<file path="src/rtl/flip_patch_ctrl.sv">
// Fault-map consumer: scans the 2-bit per-word classification once, then serves
// user accesses with flipped storage for flip-class words and spare registers for patch-class words.
module flip_patch_ctrl #(
    parameter int N_WORDS  = 64,
    parameter int DATA_W   = 16,
    parameter int ADDR_W   = $clog2(N_WORDS),
    parameter int N_SPARES = 4
) (
    input  logic                          clk,
    input  logic                          reset,
    input  logic                          start,
    output logic [ADDR_W-1:0]             err_addr,
    input  logic [1:0]                    err_data,
    output logic                          map_done,
    input  logic                          req_valid,
    output logic                          req_ready,
    input  logic                          req_we,
    input  logic [ADDR_W-1:0]             req_addr,
    input  logic [DATA_W-1:0]             req_wdata,
    output logic                          resp_valid,
    output logic [DATA_W-1:0]             resp_rdata,
    output logic                          resp_err,
    output logic                          mem_write_enable,
    output logic [ADDR_W-1:0]             mem_addr,
    output logic [DATA_W-1:0]             mem_wdata,
    input  logic [DATA_W-1:0]             mem_rdata,
    output logic [$clog2(N_SPARES+1)-1:0] spares_used,
    output logic                          overflow
);
    localparam int SU_W  = $clog2(N_SPARES + 1);
    localparam int SP_IW = (N_SPARES > 1) ? $clog2(N_SPARES) : 1;
    localparam logic [SU_W-1:0]   SPARE_MAX = SU_W'(N_SPARES);
    localparam logic [ADDR_W-1:0] LAST_ADDR = ADDR_W'(N_WORDS - 1);

    typedef enum logic [1:0] {S_IDLE, S_SCAN, S_READY, S_ACCESS} state_t;
    state_t state_q, state_d;

    logic [ADDR_W-1:0]   scan_addr;
    logic [N_WORDS-1:0]  flip_map;
    logic [N_WORDS-1:0]  unrep_map;
    logic [N_SPARES-1:0] spare_valid;
    logic [ADDR_W-1:0]   spare_addr [N_SPARES];
    logic [DATA_W-1:0]   spare_data [N_SPARES];

    logic                lat_we;
    logic [ADDR_W-1:0]   lat_addr;
    logic [DATA_W-1:0]   lat_wdata;

    logic                hit;
    logic [SP_IW-1:0]    hit_idx;
    logic                in_access;
    logic [DATA_W-1:0]   rd_data;

    always_ff @(posedge clk or posedge reset) begin
        if (reset) state_q <= S_IDLE;
        else       state_q <= state_d;
    end

    always_comb begin
        state_d = state_q;
        case (state_q)
            S_IDLE:   if (start) state_d = S_SCAN;
            S_SCAN:   if (scan_addr == LAST_ADDR) state_d = S_READY;
            S_READY:  if (req_valid) state_d = S_ACCESS;
            S_ACCESS: state_d = S_READY;
            default:  state_d = S_IDLE;
        endcase
    end

    always_comb begin
        hit     = 1'b0;
        hit_idx = '0;
        for (int unsigned i = 0; i < N_SPARES; i++) begin
            if (spare_valid[i] && (spare_addr[i] == lat_addr)) begin
                hit     = 1'b1;
                hit_idx = SP_IW'(i);
            end
        end
    end

    // Unrepairable words go straight to RAM: they never carry a flip bit or a spare.
    always_comb begin
        in_access        = (state_q == S_ACCESS);
        err_addr         = (state_q == S_SCAN) ? scan_addr : '0;
        req_ready        = (state_q == S_READY);
        mem_addr         = in_access ? lat_addr : '0;
        mem_write_enable = in_access && lat_we && !hit;
        mem_wdata        = '0;
        if (mem_write_enable)
            mem_wdata = flip_map[lat_addr] ? ~lat_wdata : lat_wdata;
        if (hit)
            rd_data = spare_data[hit_idx];
        else if (flip_map[lat_addr])
            rd_data = ~mem_rdata;
        else
            rd_data = mem_rdata;
    end

    always_ff @(posedge clk or posedge reset) begin
        if (reset) begin
            scan_addr   <= '0;
            flip_map    <= '0;
            unrep_map   <= '0;
            spare_valid <= '0;
            spares_used <= '0;
            overflow    <= 1'b0;
            map_done    <= 1'b0;
            lat_we      <= 1'b0;
            lat_addr    <= '0;
            lat_wdata   <= '0;
            resp_valid  <= 1'b0;
            resp_rdata  <= '0;
            resp_err    <= 1'b0;
            for (int unsigned i = 0; i < N_SPARES; i++) begin
                spare_addr[i] <= '0;
                spare_data[i] <= '0;
            end
        end else begin
            resp_valid <= (state_q == S_ACCESS);
            case (state_q)
                S_SCAN: begin
                    if (err_data == 2'b01) begin
                        flip_map[scan_addr] <= 1'b1;
                    end else if (err_data[1]) begin
                        if (spares_used < SPARE_MAX) begin
                            spare_valid[spares_used[SP_IW-1:0]] <= 1'b1;
                            spare_addr[spares_used[SP_IW-1:0]]  <= scan_addr;
                            spare_data[spares_used[SP_IW-1:0]]  <= '0;
                            spares_used <= spares_used + 1'b1;
                        end else begin
                            unrep_map[scan_addr] <= 1'b1;
                            overflow             <= 1'b1;
                        end
                    end
                    if (scan_addr == LAST_ADDR) begin
                        scan_addr <= '0;
                        map_done  <= 1'b1;
                    end else begin
                        scan_addr <= scan_addr + 1'b1;
                    end
                end
                S_READY: begin
                    if (req_valid) begin
                        lat_we    <= req_we;
                        lat_addr  <= req_addr;
                        lat_wdata <= req_wdata;
                    end
                end
                S_ACCESS: begin
                    resp_rdata <= lat_we ? '0 : rd_data;
                    resp_err   <= unrep_map[lat_addr];
                    if (lat_we && hit)
                        spare_data[hit_idx] <= lat_wdata;
                end
                default: ;
            endcase
        end
    end
endmodule

</file>
<file path="config.mk">
export PLATFORM = ihp-sg13g2
export DESIGN_NAME = flip_patch_ctrl
export DESIGN_NICKNAME = d
export VERILOG_FILES = /design/src/rtl/flip_patch_ctrl.sv
export SDC_FILE = /design/constraint.sdc
export NUM_CORES = 1
export LEC_CHECK = 0
export ABC_AREA = 1
export BUFFER_PORTS_ARGS = -buffer_cell sg13g2_buf_2
export CAP_MARGIN = 40
export CORE_UTILIZATION = 35
export DETAILED_ROUTE_END_ITERATION = 8
export PLACE_DENSITY = 0.52
export SLEW_MARGIN = 20
export SYNTH_ARGS = -nofsm -noshare
export SYNTH_HDL_FRONTEND = slang
export SYNTH_SLANG_ARGS = --single-unit
</file>
<file path="constraint.sdc">
create_clock -name clk -period 7.6 [get_ports clk]
set_clock_uncertainty 0.2 [all_clocks]
set_input_delay 0.38 -clock clk [delete_from_list [all_inputs] [get_ports clk]]
set_output_delay 0.38 -clock clk [all_outputs]
set_load 0.05 [all_outputs]
</file>
Yosys cells after proc, flatten, opt, wreduce, memory -nomap -nowiden. Index checks and enable logic that the tools add are counted. Widths: inputs -> output; s select.

Register bits after elaboration: 274. Input bits: 45. Output and inout bits: 53.

Add/sub/neg operators: 2. $lt $le $gt $ge: 10. Equality and inequality tests: 16. Multiplexer cells: 43. Bitwise logic cells: 11. Reductions and logical operators: 21.

Operator list (number): $mux 64 (4); $mux 16 (9); $or 64x64->64 (2); $pmux 64 s2 (1); $and 64x64->64 (1); $bwmux 64 (1); $demux 16 s2 (2); $not 64->64 (1); $bmux 16 s2 (1); $not 16->16 (2); $bwmux 24 (1); $eq 6x6->1 (4); $mux 6 (4); $lt 6x7->1 const B (2); $bmux 1 s6 (2); $demux 6 s2 (1); $logic_and 1x1->1 (11); $mux 2 (5); $mux 1 (9); $ne 2x2->1 const B (4); $pmux 2 s4 (1); $reduce_and 4->1 (2); $add 6x1->6 const B (1); $demux 1 s6 (1); other kinds (21) (31).

Depth between registers and ports, before layout. Gate-level depths: netlist (run 1).

Word-level depth: 13. Mapped depth: 19. Depth with buffers taken out: 15.

Worst setup path before layout (run 1). Ideal clock, no wire load.

Path kind: register to output. Start point: register lat_addr[4]. End point: output port mem_wdata[12]. Arrival: 1.753 ns. Required time: 7.020 ns. Setup slack: 5.267 ns. Stages on the path, launching flop included: 18. Path buffers: 6. Cells stage by stage: dfrbpq_1 -> buf_8 -> xor2_1 -> nor4_2 -> nand3_1 -> buf_4 -> nand2_2 -> inv_2 -> nand2_2 -> buf_8 -> nor2_2 -> buf_8 -> inv_2 -> nor2_1 -> buf_4 -> buf_4 -> o21ai_1 -> a21oi_1.

Word-level cells in the longest chain between the ends: 9. Elaborated cells on any way between the ends: 18.

RTL lines: start: declaration (line 46) `logic [ADDR_W-1:0] lat_addr;`; start signal: assignment (line 145) `lat_addr <= req_addr;`; $eq 6x6->1 (line 74) `if (spare_valid[i] && (spare_addr[i] == lat_addr)) begin`; $logic_and 1x1->1 (line 74); $mux 1 (3 in series) (line 74); $mux 1 (*) (line 74); $logic_not 1->1 (*) (line 87) `mem_write_enable = in_access && lat_we && !hit;`; $logic_and 1x1->1 (*) (line 87); via mem_write_enable (line 23) `output logic mem_write_enable,`; $mux 16 (*) (line 89) `if (mem_write_enable)`; end: declaration (line 25) `output logic [DATA_W-1:0] mem_wdata,`.

Mark *: on every way through the listed nets, which the timed path passes. The rest lies on a longest branch. The select of a mux whose other input is x is not followed.

Worst setup path in the final report (run 1).
Start point: register lat_addr[2]. End point: output port mem_wdata[15].

Word-level cells in the longest chain between the ends: 9. Elaborated cells on any way between the ends: 18.

RTL lines (line): $eq 6x6->1 (74); $logic_and 1x1->1 (74); $mux 1 (4 in series) (74); $logic_not 1->1 (87); $logic_and 1x1->1 (87); $mux 16 (*) (89).

Mark *: on every way between the ends. The rest lies on a longest branch, timed or not. The select of a mux whose other input is x is not followed.

==> results of run 1 <==
[cell type report]
class / instances / area, um^2
fillers: 4747 / 45100
flip-flops and latches: 274 / 13400
multi-input cells: 1255 / 10800
repair buffers: 305 / 2390
clock buffers: 50 / 2070
inverters: 164 / 911
[kinds of logic after synthesis]
family,Yosys count,synth area share [%]
AND/OR/NAND/NOR,852,26.1
AO/OA/AOI/OAI,371,12.8
buffers and inverters,294,8.38
flip-flops,274,50.8
XOR/XNOR,16,0.878
multiplexers,16,1.10
[layout by cell type (no fill, tap or decap), drive strengths merged]
cell type	instances
nand2	481
nand4	4
a22oi	3
dfrbpq	274
a21o	1
inv	164
nor2	50
a21oi	72
nor2b	17
xor2	5
and2	1
nor4	3
a221oi	1
mux2	16
xnor2	11
buf	355
o21ai	294
nand3	249
nand2b	29
nor3	15
nand3b	3
[worst max-delay path: cells and delay by family, from the launching register on]
family / cells / cell delay [ps]
buffers and inverters: 7 / 1260
AND/OR/NAND/NOR: 7 / 1070
flip-flops: 1 / 260
AO/OA/AOI/OAI: 2 / 180
[power groups by stage]
stage          combinational (W)  clock, W  sequential, W
6_report                 0.00124   0.00132        0.00212
5_1_grt                  0.00137   0.00138        0.00213
4_1_cts                  0.00124   0.00133        0.00212
3_5_place_dp             0.00124         0        0.00213
3_3_place_gp             0.00123         0        0.00213
2_1_floorplan           0.000795         0        0.00220
[state kept, by name (all words and copies together) (netlist names)]
register	cells
flip_map	64
lat_addr	6
lat_wdata	16
lat_we	1
map_done	1
overflow	1
resp_err	1
resp_rdata	16
resp_valid	1
scan_addr	6
spare_addr	24
spare_data	64
spare_valid	4
spares_used	3
state_q	2
unrep_map	64
[metal layers]
metal / wire length (um) / up-vias / part of all wire, % / global-route usage, %
Metal3: 32300 / 318 / 50 / 15.6
Metal4: 1850 / 6 / 2.9 / 0.101
Metal1: - / 6627 / - / -
Metal5: 27 / - / 0.042 / 0
Metal2: 29900 / 6203 / 47 / 19.0
[cells in the mapped netlist, types with 5 or more instances]
| master | count |
|---|---|
| nor2_1 | 48 |
| buf_1 | 87 |
| mux2_1 | 16 |
| nor2b_1 | 17 |
| a21oi_1 | 72 |
| o21ai_1 | 294 |
| buf_8 | 15 |
| nand2b_1 | 29 |
| inv_1 | 156 |
| buf_4 | 12 |
| xnor2_1 | 11 |
| nand3_1 | 249 |
| xor2_1 | 5 |
| buf_2 | 16 |
| nand2_1 | 455 |
| dfrbpq_1 | 274 |
| nor3_1 | 15 |
| inv_2 | 7 |
| nand2_2 | 26 |
[stage by stage]
| step | hold WS [ps] | setup slack, ps | instances | cell area, um^2 |
|---|---|---|---|---|
| global route | 8.65 | 3540 | 2048 | 29600 |
| finish | 43.7 | 3910 | 2048 | 29600 |
| global placement | 69.8 | 4230 | 1998 | 27500 |
| CTS | 12.5 | 3840 | 2048 | 29600 |
| floorplan | 59.6 | 2190 | 1823 | 26400 |
| detailed placement | 73.0 | 4210 | 1998 | 27500 |
[path summary, 6_finish.rpt]
path                                  to  slack, ps  cells after the start
max                        mem_wdata[15]       3910                     16
min                               lat_we         40                      3
max reg2reg                spare_data[9]       4490                     14
min reg2reg                     overflow         80                      1
max in group asynchronous   flip_map[39]       5470                      8
min in group asynchronous  lat_wdata[10]        250                      2
==> results.tsv, run 1 <==
stage	metric	value	unit
run_status	outcome	complete, no violations	
synth	Post-Syn Instances	1823	
clocking	postcts setup bufs	0	
clocking	htree depth	3	
placement	IO buf count	97	
power	worst vdd ir	0.00384	V
die	core area	0.0747	mm^2
grt	initial antenna violation count	1	
grt	GRT Util Overall	8.60	%
synth	register area share after synthesis	50.8	%
synth	Syn. warnings	1	
clocking	CTS tree	done	
timing	max-fanout violation count	0	
layout	share of layout cells above drive strength 1	8.98	%
setup_path	Setup CP Type	flip-flop to output port	
power	Flop pwr share	45.2	%
routing	Wirelength per Cell	31.3	um
grt	global-route wire length before repair	97300	um
setup_path	Max FO, Critical Path	8	
routing	via count	13200	
timing	TNS Setup	0	ps
synth	top-area cell type share of the netlist area	50.8	%
die	num tapcells	0	
routing	Pre-antenna DRT Iters	5	
hold_path	Hold WC Path Type	input pin to flip-flop	
grt	largest net degree at the start of global routing	9	
timing	Final period util	48.6	%
routing	# DRC	0	
clocking	clock slew at reported path FFs	30	ps
synth	Syn Area/Cell	14.5	um^2
power	Pleak	2960	nW
placement	Final HPWL DP	48900	um
setup_path	startpoint types	flip-flop	
synth	post-synthesis cell type count	29	
setup_path	CP startpoint	lat_addr[2]	
timing	relative slew slack	57.5	%
timing	Peak Freq	0.271	GHz
power	P_int	0.00325	W
power	switching share of power	30.5	%
clocking	Worst-Skew Late Latency	320	ps
setup_path	cell chain of the critical path	inv_2, buf_1, buf_1, buf_1, nand2_1, nand3_1, nand3_1, nand3_1, nand3_1, nand3_1, nand2_1, buf_1, buf_1, o21ai_1, a21oi_1, buf_2	
routing	drt total wl	64000	um
die	Initial Util	35.4	%
placement	GP Congestion	0.531	
grt	vias in the first global route	13600	
synth	Top FF cell, synth	dfrbpq_1	
die	full die area	0.0960	mm^2
power	switching pwr	0.00143	W
grt	grt total ovfl	0	
routing	vias per std cell	6.42	
layout	Diodes inserted	0	
timing	# setup viols final	0	
clocking	clock sinks	274	
power	clock share of power	28.3	%
layout	nets	2089	
synth	top post-synthesis cells by area	dfrbpq_1 51%, nand2_1 12%, o21ai_1 10%	
routing	number of DRC markers in iteration 0	802	
timing	RSZ-0062 raised after global routing	false	
hold_path	hold_sp	req_we	
synth	area leader, netlist	dfrbpq_1	
timing	Slew Limit Fails	0	
setup_path	worst reg2reg startpoint	lat_addr[2]	
flow_run	max-cap viol count	0	
synth	flops & latches, synth	274	
die	Rows	72	
layout	Layout area overhead	11.9	%
power	overall power	0.00468	W
synth	Syn Nets	1868	
timing	Final Critical Period	3690	ps
setup_path	CP required	7020	ps
synth	area of the mapped netlist	0.0264	mm^2
timing	Final Hold Viols	0	
clocking	CTS Root Cell	buf_8	
clocking	Post-CTS Resized	0	
layout	final core occ	39.6	%
timing	Tightest Pin Transition	1070	ps
clocking	clk buf depth	3	
routing	final antenna-violating net count	0	
die	I/O pins	98	
setup_path	CP max-delay cell	nand2_1	
setup_path	crit-path max cell delay	320	ps
setup_path	crit path DAT	3110	ps
power	PwrDens	158	mW/mm^2
die	chip width	310	um
clocking	number of buffers created by CTS	44	
clocking	Hold-fix buffers, CTS	0	
power	logic gate share of total power	26.5	%
setup_path	Critical Path End Type	output port	
die	Die H	310	um
No activity file was read; power rests on OpenSTA's default activity.
==> inputs of run 2 (changes only) <==
==> constraint.sdc (replaced) <==
create_clock -name clk -period 3.8 [get_ports clk]
set_clock_uncertainty 0.2 [all_clocks]
set_input_delay 0.19 -clock clk [delete_from_list [all_inputs] [get_ports clk]]
set_output_delay 0.19 -clock clk [all_outputs]
set_load 0.05 [all_outputs]
==> run 2 against run 1 <==
First-iteration DRC count shrank 1.9%. Die area is the same. Via count grew 0.82%. Critical path depth grew 1. Wire length grew 0.82%. Sequential cell count is the same. Count of clock-buffer cells in the layout is the same. Power grew 100%. Hold slack lost 16 ps. Critical path type unchanged. Critical endpoint is now mem_wdata[7]. Largest power group unchanged.
==> results.tsv, run 2 (synthesis results as in run 1) <==
stage	metric	value	unit
run_status	outcome	complete, no violations	
routing	vias per std cell	6.33	
clocking	clock sinks	274	
power	worst vdd ir	0.00596	V
grt	GRT Util Overall	8.65	%
routing	final antenna-violating net count	0	
clocking	clk buf depth	3	
layout	Regs by FF count	flip_map x64, spare_data x64, unrep_map x64	
die	num tapcells	0	
die	Rows	72	
setup_path	startpoint types	flip-flop	
setup_path	worst reg2reg startpoint	lat_addr[3]	
power	Pleak	2930	nW
grt	Metal3 Track Usage GR	15.6	%
clocking	Worst-Skew Late Latency	320	ps
layout	Diodes inserted	0	
power	overall power	0.00941	W
grt	largest net degree at the start of global routing	9	
routing	Wirelength per Cell	30.8	um
timing	Final Hold Viols	0	
die	core area	0.0747	mm^2
die	Initial Util	35.4	%
grt	Metal4 Usage GRT	0.0527	%
hold_path	hold_sp	mem_rdata[15]	
timing	relative slew slack	53.1	%
layout	share of layout cells above drive strength 1	9.02	%
timing	TNS Setup	0	ps
flow_run	max-cap viol count	0	
grt	initial antenna violation count	0	
routing	via count	13300	
setup_path	Max FO, Critical Path	8	
placement	GP Congestion	0.512	
clocking	number of buffers created by CTS	44	
clocking	clock slew at reported path FFs	30	ps
hold_path	Hold WC Path Type	input pin to flip-flop	
setup_path	crit path DAT	2940	ps
timing	Slew Limit Fails	0	
die	I/O pins	98	
routing	drt total wl	64600	um
grt	vias in the first global route	13700	
timing	# setup viols final	0	
timing	Tightest Pin Transition	1180	ps
die	Die H	310	um
setup_path	Setup CP Type	flip-flop to output port	
placement	Final HPWL DP	48600	um
clocking	CTS Root Cell	buf_8	
routing	number of DRC markers in iteration 0	787	
grt	grt total ovfl	0	
layout	Layout area overhead	14.8	%
setup_path	Critical Path End Type	output port	
timing	Peak Freq	0.301	GHz
setup_path	CP required	3410	ps
layout	nets	2137	
grt	Metal2 Resource Use GR	19.3	%
placement	IO buf count	97	
layout	final non-filler cell total	2096	
setup_path	CP startpoint	lat_addr[2]	
grt	busiest layer in global routing	Metal2	
placement	# placed instances	2002	
clocking	CTS tree	done	
routing	# DRC	0	
die	full die area	0.0960	mm^2
timing	max-fanout violation count	0	
layout	commonest non-fill, non-tap cell in the layout	nand2_1	
routing	Pre-antenna DRT Iters	5	
placement	placed cell area	0.0276	mm^2
timing	RSZ-0062 raised after global routing	false	
grt	global-route wire length before repair	98500	um
die	chip width	310	um
clocking	htree depth	3	
timing	Hold WS	27.5	ps
power	PwrDens	310	mW/mm^2
layout	most frequent cells in the layout	455 x nand2_1, 294 x o21ai_1, 274 x dfrbpq_1, 249 x nand3_1, 208 x buf_1	
timing	Final Critical Period	3330	ps
layout	final instance area	0.0304	mm^2
timing	Final period util	87.6	%
clocking	Post-CTS Resized	0	
[run 2: changes by cell type in the layout (fill, tap and decap cells not counted), sizes merged]
cell	change
dlygate4sd3	+44
buf	+4
[run 2: where the power goes]
group	internal (W)	switching [W]
sequential	0.00408	0.000161
combinational	0.000736	0.00179
clock	0.00173	0.000909
total	0.00655	0.00286
[run 2: final timing paths]
kind | endpoint | slack, ps | cells past startpoint
min in group asynchronous | lat_wdata[11] | 350 | 3
hold reg to reg | overflow | 80 | 1
setup / recovery | mem_wdata[7] | 470 | 17
max in group asynchronous | lat_addr[0] | 2070 | 7
hold / removal | resp_rdata[15] | 30 | 5
setup reg to reg | spare_data[16] | 900 | 15
[run 2: routing by layer]
| layer | wire, um | up-vias | part of all wire (%) |
|---|---|---|---|
| Metal5 | 24 | - | 0.037 |
| Metal4 | 1590 | 2 | 2.5 |
| Metal3 | 32200 | 291 | 50 |
| Metal2 | 30800 | 6247 | 48 |
| Metal1 | - | 6722 | - |
[run 2: critical path, cell delays in order (launching register included)]
cell	delay, ps
dfrbpq_1	230
buf_1	150
buf_1	180
buf_1	200
buf_1	190
buf_1	170
nor2_1	70
nor2b_1	60
nand2_1	50
nand3_1	50
nand3_1	90
nand3_1	50
nand3_1	190
nand2_1	350
buf_1	220
o21ai_1	80
a21oi_1	90
buf_2	180
[run 2: final cells by class]
| type | count | area [um^2] |
|---|---|---|
| timing repair buffer | 353 | 3140 |
| multi-input combinational | 1255 | 10800 |
| sequential | 274 | 13400 |
| clock buffer | 50 | 2070 |
| inverter | 164 | 913 |
| fill | 4697 | 44400 |
[run 2: metrics by stage]
step	setup WS, ps	util (%)
after CTS	405	40.6
after global routing	110	40.6
final	473	40.6
after global placement	851	36.9
after floorplan	863	-
after detailed placement	776	36.9
[run 2: timing repair]
item                                   CTS  global route
endpoints found under the hold margin   43             0
setup buffers                            0             0
hold buffers                            44             0
==> inputs of run 3 (changes only) <==
--- a/config.mk
+++ b/config.mk
@@ -5,7 +5,6 @@
 export SDC_FILE = /design/constraint.sdc
 export NUM_CORES = 1
 export LEC_CHECK = 0
-export ABC_AREA = 1
 export BUFFER_PORTS_ARGS = -buffer_cell sg13g2_buf_2
 export CAP_MARGIN = 40
 export CORE_UTILIZATION = 35
==> run 3 against run 2 <==
Design area decreased by 5.3%. Power up 20%. Core utilization is 0.93 points lower. Setup slack better by 290 ps. Clock power is essentially flat. Global-route usage fell by 1.0 points. Area after synthesis decreased by 3.2%. Critical path depth fell by 5. Largest power group unchanged.
==> results.tsv, run 3 <==
stage	metric	value	unit
layout	final core occ	39.7	%
layout	Diodes inserted	0	
power	Pleak	2890	nW
clocking	htree depth	3	
clocking	clock slew at reported path FFs	30	ps
setup_path	worst reg2reg endpoint	resp_rdata[7]	
layout	most frequent cells in the layout	274 x dfrbpq_1, 185 x buf_1, 145 x a21o_1, 132 x nand3_1	
synth	top post-synthesis cells by count	274 x dfrbpq_1, 145 x a21o_1, 132 x nand3_1	
routing	vias per std cell	6.97	
synth	Syn Area/Cell	19.4	um^2
layout	share of layout cells above drive strength 1	11.0	%
run_status	outcome	complete, no violations	
clocking	clk buf depth	3	
routing	Wirelength per Cell	35.7	um
timing	Tightest Pin Transition	673	ps
routing	# DRC	0	
setup_path	Critical Path End	mem_wdata[0]	
clocking	Worst-Skew Late Latency	320	ps
timing	fin worst setup slack	758	ps
setup_path	worst reg2reg startpoint	lat_addr[2]	
layout	Layout area overhead	12.3	%
synth	flops & latches, synth	274	
synth	Top FF cell, synth	dfrbpq_1	
hold_path	Hold WC Path Type	input pin to flip-flop	
setup_path	CP startpoint	lat_addr[2]	
grt	vias in the first global route	11300	
timing	RSZ-0062 raised after global routing	false	
setup_path	Critical Path End Type	output port	
clocking	CTS Root Cell	buf_8	
power	worst vdd ir	0.00891	V
synth	area leader, netlist	dfrbpq_1	
power	overall power	0.0113	W
placement	Final HPWL DP	41800	um
setup_path	Max FO, Critical Path	8	
layout	nets	1582	
setup_path	CP required	3410	ps
timing	Final Hold Viols	0	
die	num tapcells	0	
flow_run	max-cap viol count	0	
timing	Final Critical Period	3040	ps
placement	IO buf count	97	
timing	# setup viols final	0	
synth	Syn Nets	1362	
setup_path	worst r2r path cells	12	
die	Rows	71	
timing	Peak Freq	0.329	GHz
synth	top post-synthesis cells by area	dfrbpq_1 52%, a21o_1 7.2%, mux2_1 6.9%	
setup_path	Setup CP Type	flip-flop to output port	
die	Die H	305	um
placement	Place WS	1040	ps
synth	Syn. warnings	1	
clocking	CTS tree	done	
timing	Final period util	80.1	%
layout	commonest non-fill, non-tap cell in the layout	dfrbpq_1	
synth	Post-Syn Instances	1317	
grt	GRT Util Overall	7.63	%
timing	TNS Setup	0	ps
setup_path	R2R Setup Slk	960	ps
synth	register area share after synthesis	52.5	%
synth	area of the mapped netlist	0.0256	mm^2
timing	relative slew slack	73.1	%
timing	Hold WS	21.7	ps
synth	top-area cell type share of the netlist area	52.5	%
grt	initial antenna violation count	0	
die	Initial Util	35.3	%
setup_path	crit path DAT	2650	ps
setup_path	startpoint types	flip-flop	
grt	grt total ovfl	0	
synth	most common cell in the synthesized netlist	dfrbpq_1	
timing	max-fanout violation count	0	
routing	Pre-antenna DRT Iters	5	
grt	global-route wire length before repair	83400	um
timing	Slew Limit Fails	0	
clocking	number of buffers created by CTS	44	
clocking	Post-CTS Resized	0	
die	chip width	305	um
synth	post-synthesis cell type count	35	
routing	number of DRC markers in iteration 0	664	
grt	largest net degree at the start of global routing	9	
die	I/O pins	98	
layout	Regs by FF count	flip_map x64, spare_data x64, unrep_map x64	
clocking	clock sinks	274	
die	full die area	0.0933	mm^2
power	PwrDens	392	mW/mm^2
routing	final antenna-violating net count	0	
placement	GP Congestion	0.460	
die	core area	0.0724	mm^2
routing	via count	10700	
routing	drt total wl	55000	um
run 3: changes by cell type after synthesis, moves of 51 or more:
| cell | delta |
|---|---|
| inv_1 | -51 |
| a21o_1 | +144 |
| nand4_1 | +100 |
| nand3_1 | -117 |
| nand2_1 | -420 |
| o21ai_1 | -213 |
| a21oi_1 | -56 |
| mux2_1 | +82 |
run 3: kinds of logic after synthesis:
kind of cell	share of synthesized area (%)
simple gates	14.1
flops	52.5
compound gates	11.9
buf+inv	8.64
mux	11.1
xor+xnor	1.82
run 3: worst min path at each step:
stage	cells past startpoint	endpoint	slack, ps	start
global placement	1	flip_map[5]	70	flip_map[5]
global route	4	resp_rdata[15]	10	mem_rdata[15]
CTS	4	resp_rdata[13]	0.5	mem_rdata[13]
detailed placement	1	unrep_map[46]	80	unrep_map[46]
finish	4	resp_rdata[13]	20	mem_rdata[13]
floorplan	1	unrep_map[63]	60	unrep_map[63]
run 3: area by class of cell:
class                           count  area [um^2]
Clock buffer                       50         2070
Fill cell                        4431        43700
Inverter                          106          584
Multi-Input combinational cell    799         9960
Sequential cell                   274        13400
Timing Repair Buffer              312         2710
run 3: metal layers:
metal | vias to the layer above | part of all wire (%) | wire length, um | track usage, %
Metal1 | 5379 | - | - | -
Metal2 | 5206 | 58 | 31700 | 20.4
Metal3 | 160 | 41 | 22300 | 11.0
Metal4 | 3 | 1.7 | 952 | 0
Metal5 | - | 0.024 | 13 | 0
run 3: timing repair:
item,4_1_cts,5_1_grt
hold endpoints to repair,31,0
setup buffers,0,0
hold buffers,29,0
run 3: critical path, stage by stage (launching register included):
cell      delay, ps
dfrbpq_1        320
buf_1           240
buf_1           240
mux2_1          210
mux4_1          220
a22oi_1         110
nand4_1         140
buf_1           200
buf_1           160
buf_1           150
a21o_1          130
a21oi_1          70
buf_2           160
run 3: where the power goes:
| part | switching, W | internal (W) |
|---|---|---|
| clock | 0.000889 | 0.00173 |
| combinational | 0.00183 | 0.00129 |
| sequential | 0.000414 | 0.00511 |
| total | 0.00313 | 0.00814 |
run 3: per-stage QoR:
step,cells,instance area [um^2]
detailed placement,1462,26200
finish,1541,28700
global placement,1462,26200
global route,1541,28700
CTS,1541,28700
floorplan,1317,25600
